## config.mk

```make
export PLATFORM = asap7
export DESIGN_NAME = rr_arbiter4
export DESIGN_NICKNAME = d
export VERILOG_FILES = /design/src/rtl/rr_arbiter4_pkg.sv /design/src/rtl/rr_pick4.sv /design/src/rtl/rr_arbiter4.sv
export SDC_FILE = /design/constraint.sdc
export NUM_CORES = 1
export LEC_CHECK = 0
export CAP_MARGIN = 15
export CORE_MARGIN = 1.5
export CORE_UTILIZATION = 58
export CORNER = BC
export CTS_BUF_LIST = BUFx4_ASAP7_75t_R BUFx8_ASAP7_75t_R
export CTS_CLUSTER_SIZE = 30
export DETAILED_ROUTE_END_ITERATION = 8
export DONT_BUFFER_PORTS = 1
export GPL_TIMING_DRIVEN = 1
export PLACE_DENSITY = 0.83
export SLEW_MARGIN = 20
export SYNTH_ARGS = -nofsm -noshare
export SYNTH_HDL_FRONTEND = slang
export SYNTH_SLANG_ARGS = --single-unit
export TNS_END_PERCENT = 5
```

## constraint.sdc

```tcl
# times in ps, capacitances in fF
create_clock -name clk -period 180 [get_ports clk]
set_input_delay 18 -clock clk [delete_from_list [all_inputs] [get_ports clk]]
set_output_delay 18 -clock clk [all_outputs]
set_load 1 [all_outputs]
```

## src/rtl/rr_arbiter4_pkg.sv

```systemverilog
// Shared definitions for the four-way round-robin arbiter: FSM encoding,
// requester count, default hold limit and an index-to-one-hot helper.
package rr_arbiter4_pkg;

  localparam int NREQ         = 4;
  localparam int MAX_HOLD_DEF = 8;
  localparam int CNT_W_DEF    = 4;

  typedef enum logic {
    ST_IDLE  = 1'b0,
    ST_GRANT = 1'b1
  } state_t;

  function automatic logic [NREQ-1:0] idx2oh(input logic [1:0] idx);
    idx2oh = NREQ'(1) << idx;
  endfunction

endpackage

```

## src/rtl/rr_pick4.sv

```systemverilog
// Rotate-priority encoder: first set bit of mask scanning ptr, ptr+1, ... mod 4.
module rr_pick4 (
  input  logic [3:0] mask,
  input  logic [1:0] ptr,
  output logic [1:0] idx,
  output logic       found
);

  logic [1:0] cand;

  // Scan from the farthest offset down so the nearest candidate wins last.
  always_comb begin
    idx   = '0;
    found = 1'b0;
    cand  = '0;
    for (int i = 3; i >= 0; i--) begin
      cand = ptr + 2'(i);
      if (mask[cand]) begin
        idx   = cand;
        found = 1'b1;
      end
    end
  end

endmodule

```

## src/rtl/rr_arbiter4.sv

```systemverilog
// Four-requester round-robin arbiter with bounded hold: grants one owner,
// keeps it while requesting, and rotates after MAX_HOLD contended cycles.
module rr_arbiter4
  import rr_arbiter4_pkg::*;
#(
  parameter int MAX_HOLD = MAX_HOLD_DEF,
  parameter int CNT_W    = CNT_W_DEF
) (
  input  logic       clk,
  input  logic       rst,
  input  logic [3:0] req,
  output logic [3:0] gnt,
  output logic [1:0] gnt_id,
  output logic       busy,
  output logic       idle
);

  localparam logic [CNT_W-1:0] HOLD_LAST = CNT_W'((MAX_HOLD == 0) ? 0 : MAX_HOLD - 1);
  localparam logic             PREEMPT   = (MAX_HOLD != 0);

  state_t           state_q, state_d;
  logic [CNT_W-1:0] hold_q, hold_d;
  logic [1:0]       ptr_q, ptr_d;
  logic [3:0]       gnt_d;
  logic [1:0]       id_d;
  logic             busy_d, idle_d;

  logic [3:0] others, pick_mask;
  logic [1:0] pick_ptr, pick_idx;
  logic       pick_found, at_limit;

  // In GRANT the search starts just past the owner, so hand-off is fair
  // regardless of where ptr was left by the last IDLE arbitration.
  assign others    = req & ~gnt;
  assign pick_mask = (state_q == ST_IDLE) ? req : others;
  assign pick_ptr  = (state_q == ST_IDLE) ? ptr_q : gnt_id + 2'd1;
  assign at_limit  = PREEMPT && (hold_q == HOLD_LAST);

  rr_pick4 u_pick (
    .mask  (pick_mask),
    .ptr   (pick_ptr),
    .idx   (pick_idx),
    .found (pick_found)
  );

  always_comb begin
    state_d = state_q;
    hold_d  = hold_q;
    ptr_d   = ptr_q;
    gnt_d   = gnt;
    id_d    = gnt_id;
    busy_d  = busy;
    case (state_q)
      ST_IDLE: begin
        if (pick_found) begin
          state_d = ST_GRANT;
          gnt_d   = idx2oh(pick_idx);
          id_d    = pick_idx;
          busy_d  = 1'b1;
          hold_d  = '0;
        end
      end
      ST_GRANT: begin
        // Release and limit-reached collapse into one hand-off path.
        if (!req[gnt_id] || (at_limit && pick_found)) begin
          ptr_d  = gnt_id + 2'd1;
          hold_d = '0;
          if (pick_found) begin
            gnt_d = idx2oh(pick_idx);
            id_d  = pick_idx;
          end else begin
            state_d = ST_IDLE;
            gnt_d   = '0;
            busy_d  = 1'b0;
          end
        end else if (hold_q != HOLD_LAST) begin
          hold_d = hold_q + CNT_W'(1);
        end
      end
      default: state_d = ST_IDLE;
    endcase
    idle_d = !busy_d && ~|req;
  end

  always_ff @(posedge clk) begin
    if (rst) begin
      state_q <= ST_IDLE;
      hold_q  <= '0;
      ptr_q   <= '0;
      gnt     <= '0;
      gnt_id  <= '0;
      busy    <= 1'b0;
      idle    <= 1'b1;
    end else begin
      state_q <= state_d;
      hold_q  <= hold_d;
      ptr_q   <= ptr_d;
      gnt     <= gnt_d;
      gnt_id  <= id_d;
      busy    <= busy_d;
      idle    <= idle_d;
    end
  end

endmodule

```

# Word-level counts from Yosys, hierarchy flattened
# Index checks and enable logic that the tools add are counted.
# totals
inputBits	6
ff_bits	15
output_inout_bits	8
# op_classes
muxes	38
shift	1
reduce_logical	10
n_lt_le_gt_ge	5
n_eq_ne	5
bitwise_logic	3
addsub	5
# op_table
cell	count
$mux W4	7
$pmux W4 S2	2
$lt A2 B3 Y1 const B	5
$mux W1	14
$mux W2	7
$bmux W1 S2	5
$reduce_and A2 Y1	3
$add A2 B1 Y2 const B	2
$add A2 B2 Y2 const B	2
$add A4 B1 Y4 const B	1
$and A4 B4 Y4	1
$eq A4 B3 Y1 const B	1
$ne A4 B3 Y1 const B	1
$not A4 Y4	1
$pmux W1 S2	2
$pmux W2 S2	1
$reduce_or A4 Y1	1
$shl A1 B2 Y4 const A	1
$logic_not A1 Y1	3
$ne A3 B1 Y1 const B	1
$logic_and A1 B1 Y1	2
$ne A2 B1 Y1 const B	1
$ne A2 B2 Y1 const B	1
$logic_or A1 B1 Y1	1
$not A1 Y1	1

# Logic depth before layout (Yosys ltp)
# Gate-level depths: netlist of the first run.
# logic_depth
word_depth	15
mapped_depth	7
mapped_depth_nobuf	5

# By module
# A second synthesis of the first run with hierarchy kept.
# unflattened
hier_cells	121
area_unflattened_um2	14.288
# by_module_without_submodules
mod	cells_each	n_inst	seq_area_each_um2	area_per_inst_um2
rr_arbiter4	107	1	4.374	13.020
rr_pick4	14	1	0.000	1.268

# Worst setup path after synthesis of the first run
# No wires, ideal clock.
# synth_path
path_type	reg2reg
from	reg gnt_id[0]
to	reg gnt[0]
stages_incl_launch_ff	7
t_arrival_ps	173.2
setup_time_ps	10.1
period_less_slack_ps	183.3
path_slack_ps	-3.3
path_cell_list	DFFHQNx1 > BUFx6f > XOR2x2 > OA211x2 > OA21x2 > AO221x1 > AO33x2
# synth_via
elab_chain_cells	13
# synth_rtl
element	line_no	source
from (decl)	rr_arbiter4.sv:13	output logic [1:0] gnt_id,
from (signal assigned)	rr_arbiter4.sv:99	gnt_id <= id_d;
$add A2 B1 Y2	rr_arbiter4.sv:36	assign pick_ptr = (state_q == ST_IDLE) ? ptr_q : gnt_id + 2'd1;
$mux W2	rr_arbiter4.sv:36	
$add A2 B2 Y2	rr_pick4.sv:17	cand = ptr + 2'(i);
$bmux W1 S2	rr_pick4.sv:18	if (mask[cand]) begin
$mux W1 (not written as such)	rr_pick4.sv:18	
$mux W2 / $mux W1 (equally long branches) (4 in series)	rr_pick4.sv:18	
$shl A1 B2 Y4 / $logic_and A1 B1 Y1 (equally long branches)	rr_arbiter4_pkg.sv:15, rr_arbiter4.sv:65	
$mux W4 / $logic_or A1 B1 Y1 (equally long branches)	rr_arbiter4.sv:68, rr_arbiter4.sv:65	
$mux W4 / $ne A2 B1 Y1 (equally long branches)	-	
$pmux W4 S2 / $reduce_and A2 Y1 (equally long branches)	-	
to (signal assigned)	rr_arbiter4.sv:98	gnt <= gnt_d;
to (decl)	rr_arbiter4.sv:12	output logic [3:0] gnt,
# Parallel ways exist; a longest one is shown, timed or not. The select of a mux whose other input is x is not followed.
# A chain may end at the register's enable or synchronous reset.

# Final worst setup path of the first run
# layout_path
from	reg state_q
to	reg gnt[0]
# layout_via
elab_chain_cells	12
# layout_rtl
element	line_no	source
from (decl)	rr_arbiter4.sv:21	state_t state_q, state_d;
from (signal assigned)	rr_arbiter4.sv:95	state_q <= state_d;
$mux W2	rr_arbiter4.sv:36	
$add A2 B2 Y2	rr_pick4.sv:17	
$bmux W1 S2	rr_pick4.sv:18	
$mux W1 (not written as such)	rr_pick4.sv:18	
$mux W2 / $mux W1 (equally long branches) (4 in series)	rr_pick4.sv:18	
$shl A1 B2 Y4 / $logic_and A1 B1 Y1 (equally long branches)	rr_arbiter4_pkg.sv:15, rr_arbiter4.sv:65	
$mux W4 / $logic_or A1 B1 Y1 (equally long branches)	rr_arbiter4.sv:68, rr_arbiter4.sv:65	
$mux W4 / $ne A2 B1 Y1 (equally long branches)	-	
$pmux W4 S2 / $reduce_and A2 Y1 (equally long branches)	-	
# Parallel ways exist; a longest one is shown, timed or not. The select of a mux whose other input is x is not followed.

==> metrics.md, run 1 <==
| Metric | Value |
|---|---|
| Initial core utilization | `0.606` |
| Critical Path Slowest Stage Cell | `DFFHQNx1` |
| WL per Instance | `roughly 1.7 um` |
| Die Y | `approximately 8.3 um` |
| Clock Sink Count | `15` |
| Comb power frac | `0.477` |
| Clock Power Share | `0.191` |
| Clock Root Buffer | `BUFx4` |
| Core Area | `approximately 27 um^2` |
| Setup TNS | `0 ps` |
| Horiz. Die Dim | `between 8 and 9 um` |
| Routed vias | `1309` |
| Num CTS Buffers | `3` |
| Worst hold path class | `input port to register` |
| Clock Skew | `~1.6 ps` |
| Status | `complete, but fails checks` |
| Critical path fanouts, max | `14` |
| Top-area cell type share of the netlist area | `0.269` |
| Synthesized area per cell | `around 0.12 um^2` |
| Clk slew on worst S/H paths | `roughly 14 ps` |
| Final setup fails | `0` |
| Max Cap Viol | `0` |
| Post-layout nets | `approximately 160` |
| Mapped Area | `16.3 um^2` |
| Leakage power | `around 11 nW` |
| Async SR Flop Fraction | `0` |
| Switching portion of total power | `0.345` |
| TritonRoute pass-1 iters | `2` |
| Filler cells | `about 120` |
| Final HPWL DP | `252 um` |
| Area Growth Syn to Fin | `20.9%` |
| Cell row count | `19` |
| Share of layout cells above drive strength 1 | `0.382` |
| Share of total power in sequential cells | `0.332` |
| #FFs+latches synth | `15` |
| Clock buffer depth | `2` |
| Yosys top cell by area | `DFFHQNx1` |
| Maximum vdd drop | `approximately 12000 uV` |
| Cell Chain, Critical Path | `BUFx6f > NAND2x1 > OA211x2 > OA21x2 > AO221x1 > AO33x2` |
| Number of I/O port buffers | `0` |
| Storage cell area | `~4.4 um^2` |
| Fin crit period | `~180 ps` |
| First-pass GRT wire length | `about 580 um` |
| Grt total ovfl | `0` |
| Sequential area share after synthesis | `0.269` |
| Net Sw Power | `0.172 mW` |
| Tcrit/Tclk final | `0.997` |
| Synth cell types | `32` |
| # IOs | `14` |
| Multi-input gate area | `slightly above 10 um^2` |
| Failing checks | `hold timing` |
| Die area | `roughly 69 um^2` |
| 1st-iter DRT viols | `30` |
| Largest net degree at the start of global routing | `16` |
| Crit path arrival time | `between 200 and 250 ps` |
| Cell Pwr Density | `25400 nW/um^2` |
| Routability cong. | `approximately 0.5` |
| Critical path's largest stage delay | `around 42 ps` |
| Worst hold margin | `-26.7 ps` |
| Vias in the first global route | `1284` |
| Slew HR | `0.869` |
| RSZ-0062 raised after global routing | `true` |
| Final Hold Viols | `9` |
| Pint | `approximately 0.33 mW` |
| DRT antenna net count | `0` |
| CTS H-tree depth | `1` |
| Worst skew pair latency | `38 ps` |
| Cells after Synth | `131` |
| CTS tree | `built` |
| Number of remaining DRC errors | `0` |
| WS Path Type | `register to register` |
| Hold_buf cts | `10` |
| Max-slew violations | `0` |
| Via density | `roughly 6.7` |
| DRT Wirelength | `333 um` |
| N_diodes | `0` |
| Crit path required time | `around 220 ps` |
| Largest cells by area after synthesis | `DFFHQNx1, NAND2x1, INVx1, AO21x1, AOI211x1` |
| Worst-Margin Slew | `42.0 ps` |
| Ys flop type | `DFFHQNx1` |
| Crit end category | `register` |
| Synth warnings | `1` |
| Tot GR Track Use | `0.0631` |
| Crit path launch type | `register` |
| Syn_nets | `approximately 140` |
| Fmax achieved | `between 5000 and 6000 MHz` |
worst max-delay path: cells and delay by family (launching register included):
kind	cells	cell delay, ps
and+or+nand+nor	1	9
AOI/OAI and AO/OA	4	105
DFF	1	42
buffers and inverters	1	20
cells in the mapped netlist (3+ instances only):
master    instances
AO32x1            4
NAND2x1          10
OAI21x1           5
AOI21x1           5
OR3x1             5
INVx1            17
NOR2x1            8
OR4x1             6
OA211x2           6
OA21x2            6
AO21x1            8
DFFHQNx1         15
AND3x1            3
AOI211x1          4
power by group through the flow:
stage	sequential, mW	combinational [mW]	clock (mW)
6_report	0.166	0.239	0.0954
5_1_grt	0.167	0.248	0.0983
4_1_cts	0.166	0.232	0.0947
3_5_place_dp	0.170	0.224	0
3_3_place_gp	0.169	0.221	0
2_1_floorplan	0.171	0.178	0
area by class of cell:
type                            instances  area share
Multi-Input combinational cell         89       0.523
Inverter                               19      0.0437
Sequential cell                        15       0.222
Clock buffer                            4      0.0207
Timing Repair Buffer                   30       0.135
Tap cell                               38      0.0563
final timing paths:
path	startpoint	slack (ps)	to	depth (start not counted)
max reg2reg	state_q$_SDFF_PP0_	0.5	gnt[0]$_SDFFE_PP0P_	6
min reg2reg	hold_q[3]$_SDFFE_PP0P_	44	hold_q[3]$_SDFFE_PP0P_	1
max	state_q$_SDFF_PP0_	0.5	gnt[0]$_SDFFE_PP0P_	6
min	rst	-27	gnt_id[1]$_SDFFE_PP0P_	1
kinds of logic (layout without fill, tap and decap cells):
logic type,Yosys count,count (layout),synth area share
buffers and inverters,27,53,0.105
AO/OA/AOI/OAI,48,48,0.383
AND/OR/NAND/NOR,40,40,0.234
flip-flops,15,15,0.269
XOR/XNOR,1,1,0.00985
metrics by stage:
step	instance area, um^2	power, mW	std cells	worst slack [ps]	util
global route	19.7	0.513	195	-3.62	0.733
floorplan	16.3	0.349	131	-1.84	-
global placement	18.4	0.390	180	-2.90	0.684
CTS	19.5	0.492	194	0.400	0.727
detailed placement	18.4	0.394	180	-3.76	0.684
finish	19.7	0.500	195	0.489	0.733
layout by cell type, fill, tap and decap left out, drive strengths merged:
| master | n |
|---|---|
| INV | 19 |
| AND2 | 3 |
| AOI221 | 1 |
| AO21 | 8 |
| OA211 | 6 |
| NOR2 | 8 |
| OAI21 | 5 |
| NOR3 | 2 |
| OR4 | 6 |
| AO33 | 1 |
| AOI21 | 5 |
| AO221 | 1 |
| AO22 | 2 |
| AO211 | 2 |
| AND4 | 1 |
| AO32 | 4 |
| AOI211 | 4 |
| AND3 | 3 |
| OA21 | 6 |
| AO31 | 1 |
| OR2 | 2 |
| BUF | 34 |
| DFFHQN | 15 |
| XOR2 | 1 |
| OR3 | 5 |
| NAND2 | 10 |
| OA31 | 2 |
state kept, by name, summed over array words and instances (netlist names):
signal,count
state_q,1
idle,1
hold_q,4
gnt,4
ptr_q,2
gnt_id,2
busy,1
repair_timing:
action	CTS	global route
hold endpoints to repair	13	9
setup endpoints to repair	0	6
gates resized for setup	0	1
setup buffers	0	1
metal layers:
layer	wire length (um)	track usage	vias up
M6	0	0	0
M1	-	-	521
M4	35	0.0174	14
M3	163	0.129	83
M2	120	0.139	691
M7	0	0	-
M5	14	0.0201	0
Note: power is estimated with default switching activity, not from simulation.
==> run 2, diff against run 1 <==
--- a/config.mk
+++ b/config.mk
@@ -8,5 +8,5 @@
 export CAP_MARGIN = 15
 export CORE_MARGIN = 1.5
-export CORE_UTILIZATION = 58
+export CORE_UTILIZATION = 69
 export CORNER = BC
 export CTS_BUF_LIST = BUFx4_ASAP7_75t_R BUFx8_ASAP7_75t_R
@@ -15,5 +15,5 @@
 export DONT_BUFFER_PORTS = 1
 export GPL_TIMING_DRIVEN = 1
-export PLACE_DENSITY = 0.83
+export PLACE_DENSITY = 0.92
 export SLEW_MARGIN = 20
 export SYNTH_ARGS = -nofsm -noshare
==> constraint.sdc (replaced) <==
# times in ps, capacitances in fF
create_clock -name clk -period 230 [get_ports clk]
set_input_delay 46 -clock clk [delete_from_list [all_inputs] [get_ports clk]]
set_output_delay 46 -clock clk [all_outputs]
set_load 1 [all_outputs]
==> metrics.md, run 2 (synthesis gave the netlist of run 1 again) <==
| Metric | Value |
|---|---|
| Final setup fails | `0` |
| Clock Skew | `~2.3 ps` |
| RSZ-0062 raised after global routing | `false` |
| DR WL M4 | `between 30 and 40 um` |
| Filler cells | `approximately 110` |
| Die Y | `just under 8 um` |
| Vias in the first global route | `between 1000 and 1500` |
| DRT antenna net count | `0` |
| Number of I/O port buffers | `0` |
| Leakage power | `roughly 9.0 nW` |
| Clock buffer depth | `2` |
| N_diodes | `0` |
| Area Growth Syn to Fin | `5.28%` |
| R2r worst-path depth | `5` |
| Cell row count | `17` |
| Worst-Margin Slew | `approximately 70 ps` |
| Hold_buf cts | `0` |
| Placed cell count | `roughly 160` |
| Worst hold path class | `input port to register` |
| Cell Chain, Critical Path | `NAND2x1 > OA211x2 > OA21x2 > AO221x1 > AO33x2` |
| Via density | `~7.2` |
| Clock Root Buffer | `BUFx4` |
| Fmax achieved | `between 4000 and 5000 MHz` |
| Pint | `0.215 mW` |
| Critical path fanouts, max | `11` |
| Net Sw Power | `between 0.1 and 0.15 mW` |
| Routed vias | `~1200` |
| Share of layout cells above drive strength 1 | `0.260` |
| Largest net degree at the start of global routing | `15` |
| Largest registers | `gnt x4, hold_q x4` |
| Crit end category | `register` |
| Worst path depth | `5` |
| Final Hold Viols | `0` |
| Final Instance Count excl. Fillers | `165` |
| Crit path required time | `267 ps` |
| CTS tree | `built` |
| Cell Pwr Density | `19900 nW/um^2` |
| Clock Sink Count | `15` |
| Commonest non-fill, non-tap cells in the layout | `INVx1, DFFHQNx1, NAND2x1, AO21x1, NOR2x1` |
| # IOs | `14` |
| Clk slew on worst S/H paths | `around 16 ps` |
| Switching portion of total power | `0.371` |
| Worst setup path start | `state_q$_SDFF_PP0_` |
| DP Area | `16.8 um^2` |
| Critical path's largest stage delay | `approximately 67 ps` |
| Crit path launch type | `register` |
| Horiz. Die Dim | `slightly below 8 um` |
| Core Area | `approximately 22 um^2` |
| Max Cap Viol | `0` |
| Post-layout nets | `138` |
| Setup Buffers After CTS | `0` |
| Max-slew violations | `0` |
| Comb power frac | `0.404` |
| Top delay family on crit path | `compound AO/OA/AOI/OAI gates` |
| Critical Path Slowest Stage Cell | `DFFHQNx1` |
| 1st-iter DRT viols | `69` |
| Slew HR | `0.781` |
| Die area | `between 60 and 70 um^2` |
| Max layer used | `M5` |
| Routability cong. | `~0.54` |
| Number of remaining DRC errors | `0` |
| Worst skew pair latency | `38 ps` |
| Fin crit period | `~200 ps` |
| Maximum vdd drop | `between 8000 and 9000 uV` |
| First-pass GRT wire length | `498 um` |
| Commonest non-fill, non-tap cell in the layout | `INVx1` |
| Clock Power Share | `0.196` |
| Crit path buffers/inverters | `0` |
| DRT Wirelength | `296 um` |
| Setup TNS | `0 ps` |
| Hold Crit Start | `rst` |
| WL M2 | `between 100 and 150 um` |
| TritonRoute pass-1 iters | `3` |
| Hold path cells | `1` |
| CTS H-tree depth | `1` |
| Status | `finished clean` |
| Tot GR Track Use | `0.0634` |
| WS Path Type | `register to register` |
| Reg2reg start | `state_q$_SDFF_PP0_` |
| Final instance area | `between 15 and 20 um^2` |
| WL per Instance | `around 1.8 um` |
| M3 WL | `about 140 um` |
| Share of total power in sequential cells | `0.400` |
| Grt total ovfl | `0` |
| Count of cells resized by post-cts repair | `0` |
| Initial core utilization | `0.738` |
| Final HPWL DP | `238 um` |
| Num CTS Buffers | `3` |
| Tcrit/Tclk final | `0.875` |
| Crit path arrival time | `roughly 240 ps` |
[run 2: worst paths after layout]
path	slack (ps)	to
worst min-delay path	2	hold_q[2]$_SDFFE_PP0P_
worst max-delay path	29	gnt[0]$_SDFFE_PP0P_
worst max register to register	29	gnt[0]$_SDFFE_PP0P_
worst min register to register	44	hold_q[3]$_SDFFE_PP0P_
[run 2: area by class of cell]
type                       instances  area [um^2]  area share
clock buffer                       3        0.306      0.0179
clock inverter                     1       0.0583     0.00340
inverter                          19        0.860      0.0502
multi-input combinational         89         10.2       0.595
sequential                        15         4.37       0.255
tap                               34        0.991      0.0578
timing repair buffer               4        0.350      0.0204
[run 2: power by group through the flow]
stage,Sequential [mW],Clock (mW),Combinational (mW)
finish,0.137,0.0671,0.138
global route,0.138,0.0702,0.144
CTS,0.137,0.0670,0.138
detailed placement,0.140,0,0.137
global placement,0.139,0,0.135
floorplan,0.134,0,0.139
[run 2: metal layers]
metal	GRT usage	vias up
M6	0	0
M3	0.128	98
M5	0.0182	0
M7	0	-
M4	0.0234	11
M2	0.139	617
M1	-	469
[run 2: per-stage QoR]
step	total power [mW]	hold slack, ps	utilization	setup slack (ps)
after floorplan	0.273	41.6	-	43.2
after global placement	0.275	42.9	0.761	27.2
after detailed placement	0.277	43.0	0.761	24.2
after CTS	0.341	0.894	0.777	30.2
after global routing	0.352	1.37	0.777	24.5
final	0.342	2.00	0.777	28.8
[run 2: worst register-to-register path, stage delays in order (launching register included)]
cell and delay (ps):
DFFHQNx1 67, NAND2x1 23, OA211x2 35, OA21x2 19, AO221x1 28, AO33x2 31
==> run 3, diff against run 2 <==
--- a/config.mk
+++ b/config.mk
@@ -15,4 +15,5 @@
 export DONT_BUFFER_PORTS = 1
 export GPL_TIMING_DRIVEN = 1
+export HOLD_SLACK_MARGIN = 5.0
 export PLACE_DENSITY = 0.92
 export SLEW_MARGIN = 20
==> constraint.sdc (replaced) <==
# times in ps, capacitances in fF
create_clock -name clk -period 230 [get_ports clk]
set_input_delay 46 -clock clk [delete_from_list [all_inputs] [get_ports clk]]
set_output_delay 46 -clock clk [all_outputs]
set_load 0.5 [all_outputs]
==> metrics.md, run 3 (synthesis gave the netlist of run 1 again) <==
| Metric | Value |
|---|---|
| Status | `finished clean` |
| RSZ-0062 raised after global routing | `false` |
| Crit path arrival time | `~230 ps` |
| Number of I/O port buffers | `0` |
| Initial core utilization | `0.738` |
| Share of layout cells above drive strength 1 | `0.254` |
| Hold_buf cts | `1` |
| Max Cap Viol | `0` |
| Final setup fails | `0` |
| Fin crit period | `197 ps` |
| DRT Wirelength | `between 200 and 300 um` |
| Worst hold path class | `input port to register` |
| WL M2 | `between 100 and 150 um` |
| Setup TNS | `0 ps` |
| Clk slew on worst S/H paths | `approximately 14 ps` |
| N_diodes | `0` |
| Vias in the first global route | `1093` |
| Number of remaining DRC errors | `0` |
| Count of cells resized by post-cts repair | `0` |
| Worst skew pair latency | `approximately 37 ps` |
| DRT antenna net count | `0` |
| Num CTS Buffers | `3` |
| Cell row count | `17` |
| Clock Sink Count | `15` |
| DP Area | `16.7 um^2` |
| TritonRoute pass-1 iters | `2` |
| Grt total ovfl | `0` |
| Routability cong. | `about 0.50` |
| Tot GR Track Use | `0.0611` |
| R2r setup slk | `between 30 and 40 ps` |
| Crit path launch type | `register` |
| Commonest non-fill, non-tap cells in the layout | `INVx1, DFFHQNx1, NAND2x1, AO21x1, NOR2x1` |
| Maximum vdd drop | `7560 uV` |
| Clock Root Buffer | `BUFx4` |
| Leakage power | `around 8.9 nW` |
| Placed cell count | `between 150 and 200` |
| Die area | `a little over 60 um^2` |
| Final Hold Viols | `0` |
| M3 WL | `between 100 and 150 um` |
| DR WL M4 | `just over 30 um` |
| Post-layout nets | `about 140` |
| Max-slew violations | `0` |
| First-pass GRT wire length | `490 um` |
| Via density | `~7.3` |
| Fmax achieved | `about 5100 MHz` |
| # IOs | `14` |
| Worst-Margin Slew | `approximately 46 ps` |
| Slew HR | `0.858` |
| CTS tree | `built` |
| WL per Instance | `approximately 1.8 um` |
| Horiz. Die Dim | `7.86 um` |
| WS Path Type | `register to register` |
| Largest net degree at the start of global routing | `26` |
| Tcrit/Tclk final | `0.858` |
| CTS H-tree depth | `1` |
| Largest registers | `gnt x4, hold_q x4` |
| Final HPWL DP | `230 um` |
| Crit path required time | `roughly 270 ps` |
| Clock buffer depth | `2` |
| Setup Buffers After CTS | `0` |
| Final instance area | `roughly 17 um^2` |
| Commonest non-fill, non-tap cell in the layout | `INVx1` |
| R2r worst-path depth | `6` |
| Cell Pwr Density | `just under 20000 nW/um^2` |
| Critical path fanouts, max | `25` |
| Die Y | `roughly 7.9 um` |
| Crit end category | `register` |
| Clock Skew | `approximately 1.5 ps` |
| Core Area | `~22 um^2` |
| Hold path cells | `1` |
| Filler cells | `between 100 and 150` |
| Final Instance Count excl. Fillers | `between 150 and 200` |
| Area Growth Syn to Fin | `5.01%` |
| 1st-iter DRT viols | `a little under 60` |
| Routed vias | `between 1000 and 1500` |
## run 3: routing by layer
| metal | vias to the layer above | part of all wire | global-route usage |
|---|---|---|---|
| M1 | 467 | - | - |
| M2 | 645 | 0.38 | 0.138 |
| M3 | 78 | 0.47 | 0.122 |
| M4 | 15 | 0.11 | 0.0179 |
| M5 | 0 | 0.038 | 0.0189 |
| M6 | 0 | 0 | 0 |
| M7 | - | 0 | 0 |
## run 3: final cells by class
type	count	area, um^2	share of cell area
Inverter	19	0.860	0.0503
Multi-Input combinational cell	89	10.2	0.597
Sequential cell	15	4.37	0.256
Tap cell	34	0.991	0.0580
Timing Repair Buffer	3	0.306	0.0179
Clock inverter	1	0.0583	0.00341
Clock buffer	3	0.306	0.0179
## run 3: power by group
part | internal (mW) | switching (mW)
Clock | 0.0327 | 0.0333
Sequential | 0.118 | 0.0166
Combinational | 0.0635 | 0.0750
Total | 0.215 | 0.125
## run 3: final timing paths
check / startpoint / endpoint
setup / recovery: state_q$_SDFF_PP0_ / gnt[0]$_SDFFE_PP0P_
hold / removal: rst / idle$_SDFF_PP1_
setup reg to reg: state_q$_SDFF_PP0_ / gnt[0]$_SDFFE_PP0P_
hold reg to reg: hold_q[3]$_SDFFE_PP0P_ / hold_q[3]$_SDFFE_PP0P_
## run 3: through the flow
| stage | total power [mW] | worst slack [ps] | hold WS (ps) | util |
|---|---|---|---|---|
| after floorplan | 0.272 | 43.2 | 41.6 | - |
| after global placement | 0.271 | 36.9 | 42.4 | 0.755 |
| after detailed placement | 0.274 | 33.3 | 43.3 | 0.755 |
| after CTS | 0.340 | 38.0 | 8.69 | 0.775 |
| after global routing | 0.350 | 31.9 | 7.93 | 0.775 |
| final | 0.339 | 32.7 | 9.10 | 0.775 |
## run 3: worst max-delay path, cell delays in order, from the launching register on
cell and delay (ps):
DFFHQNx1 39, BUFx6f 21, NAND2x1 19, OA211x2 33, OA21x2 19, AO221x1 27
AO33x2 30
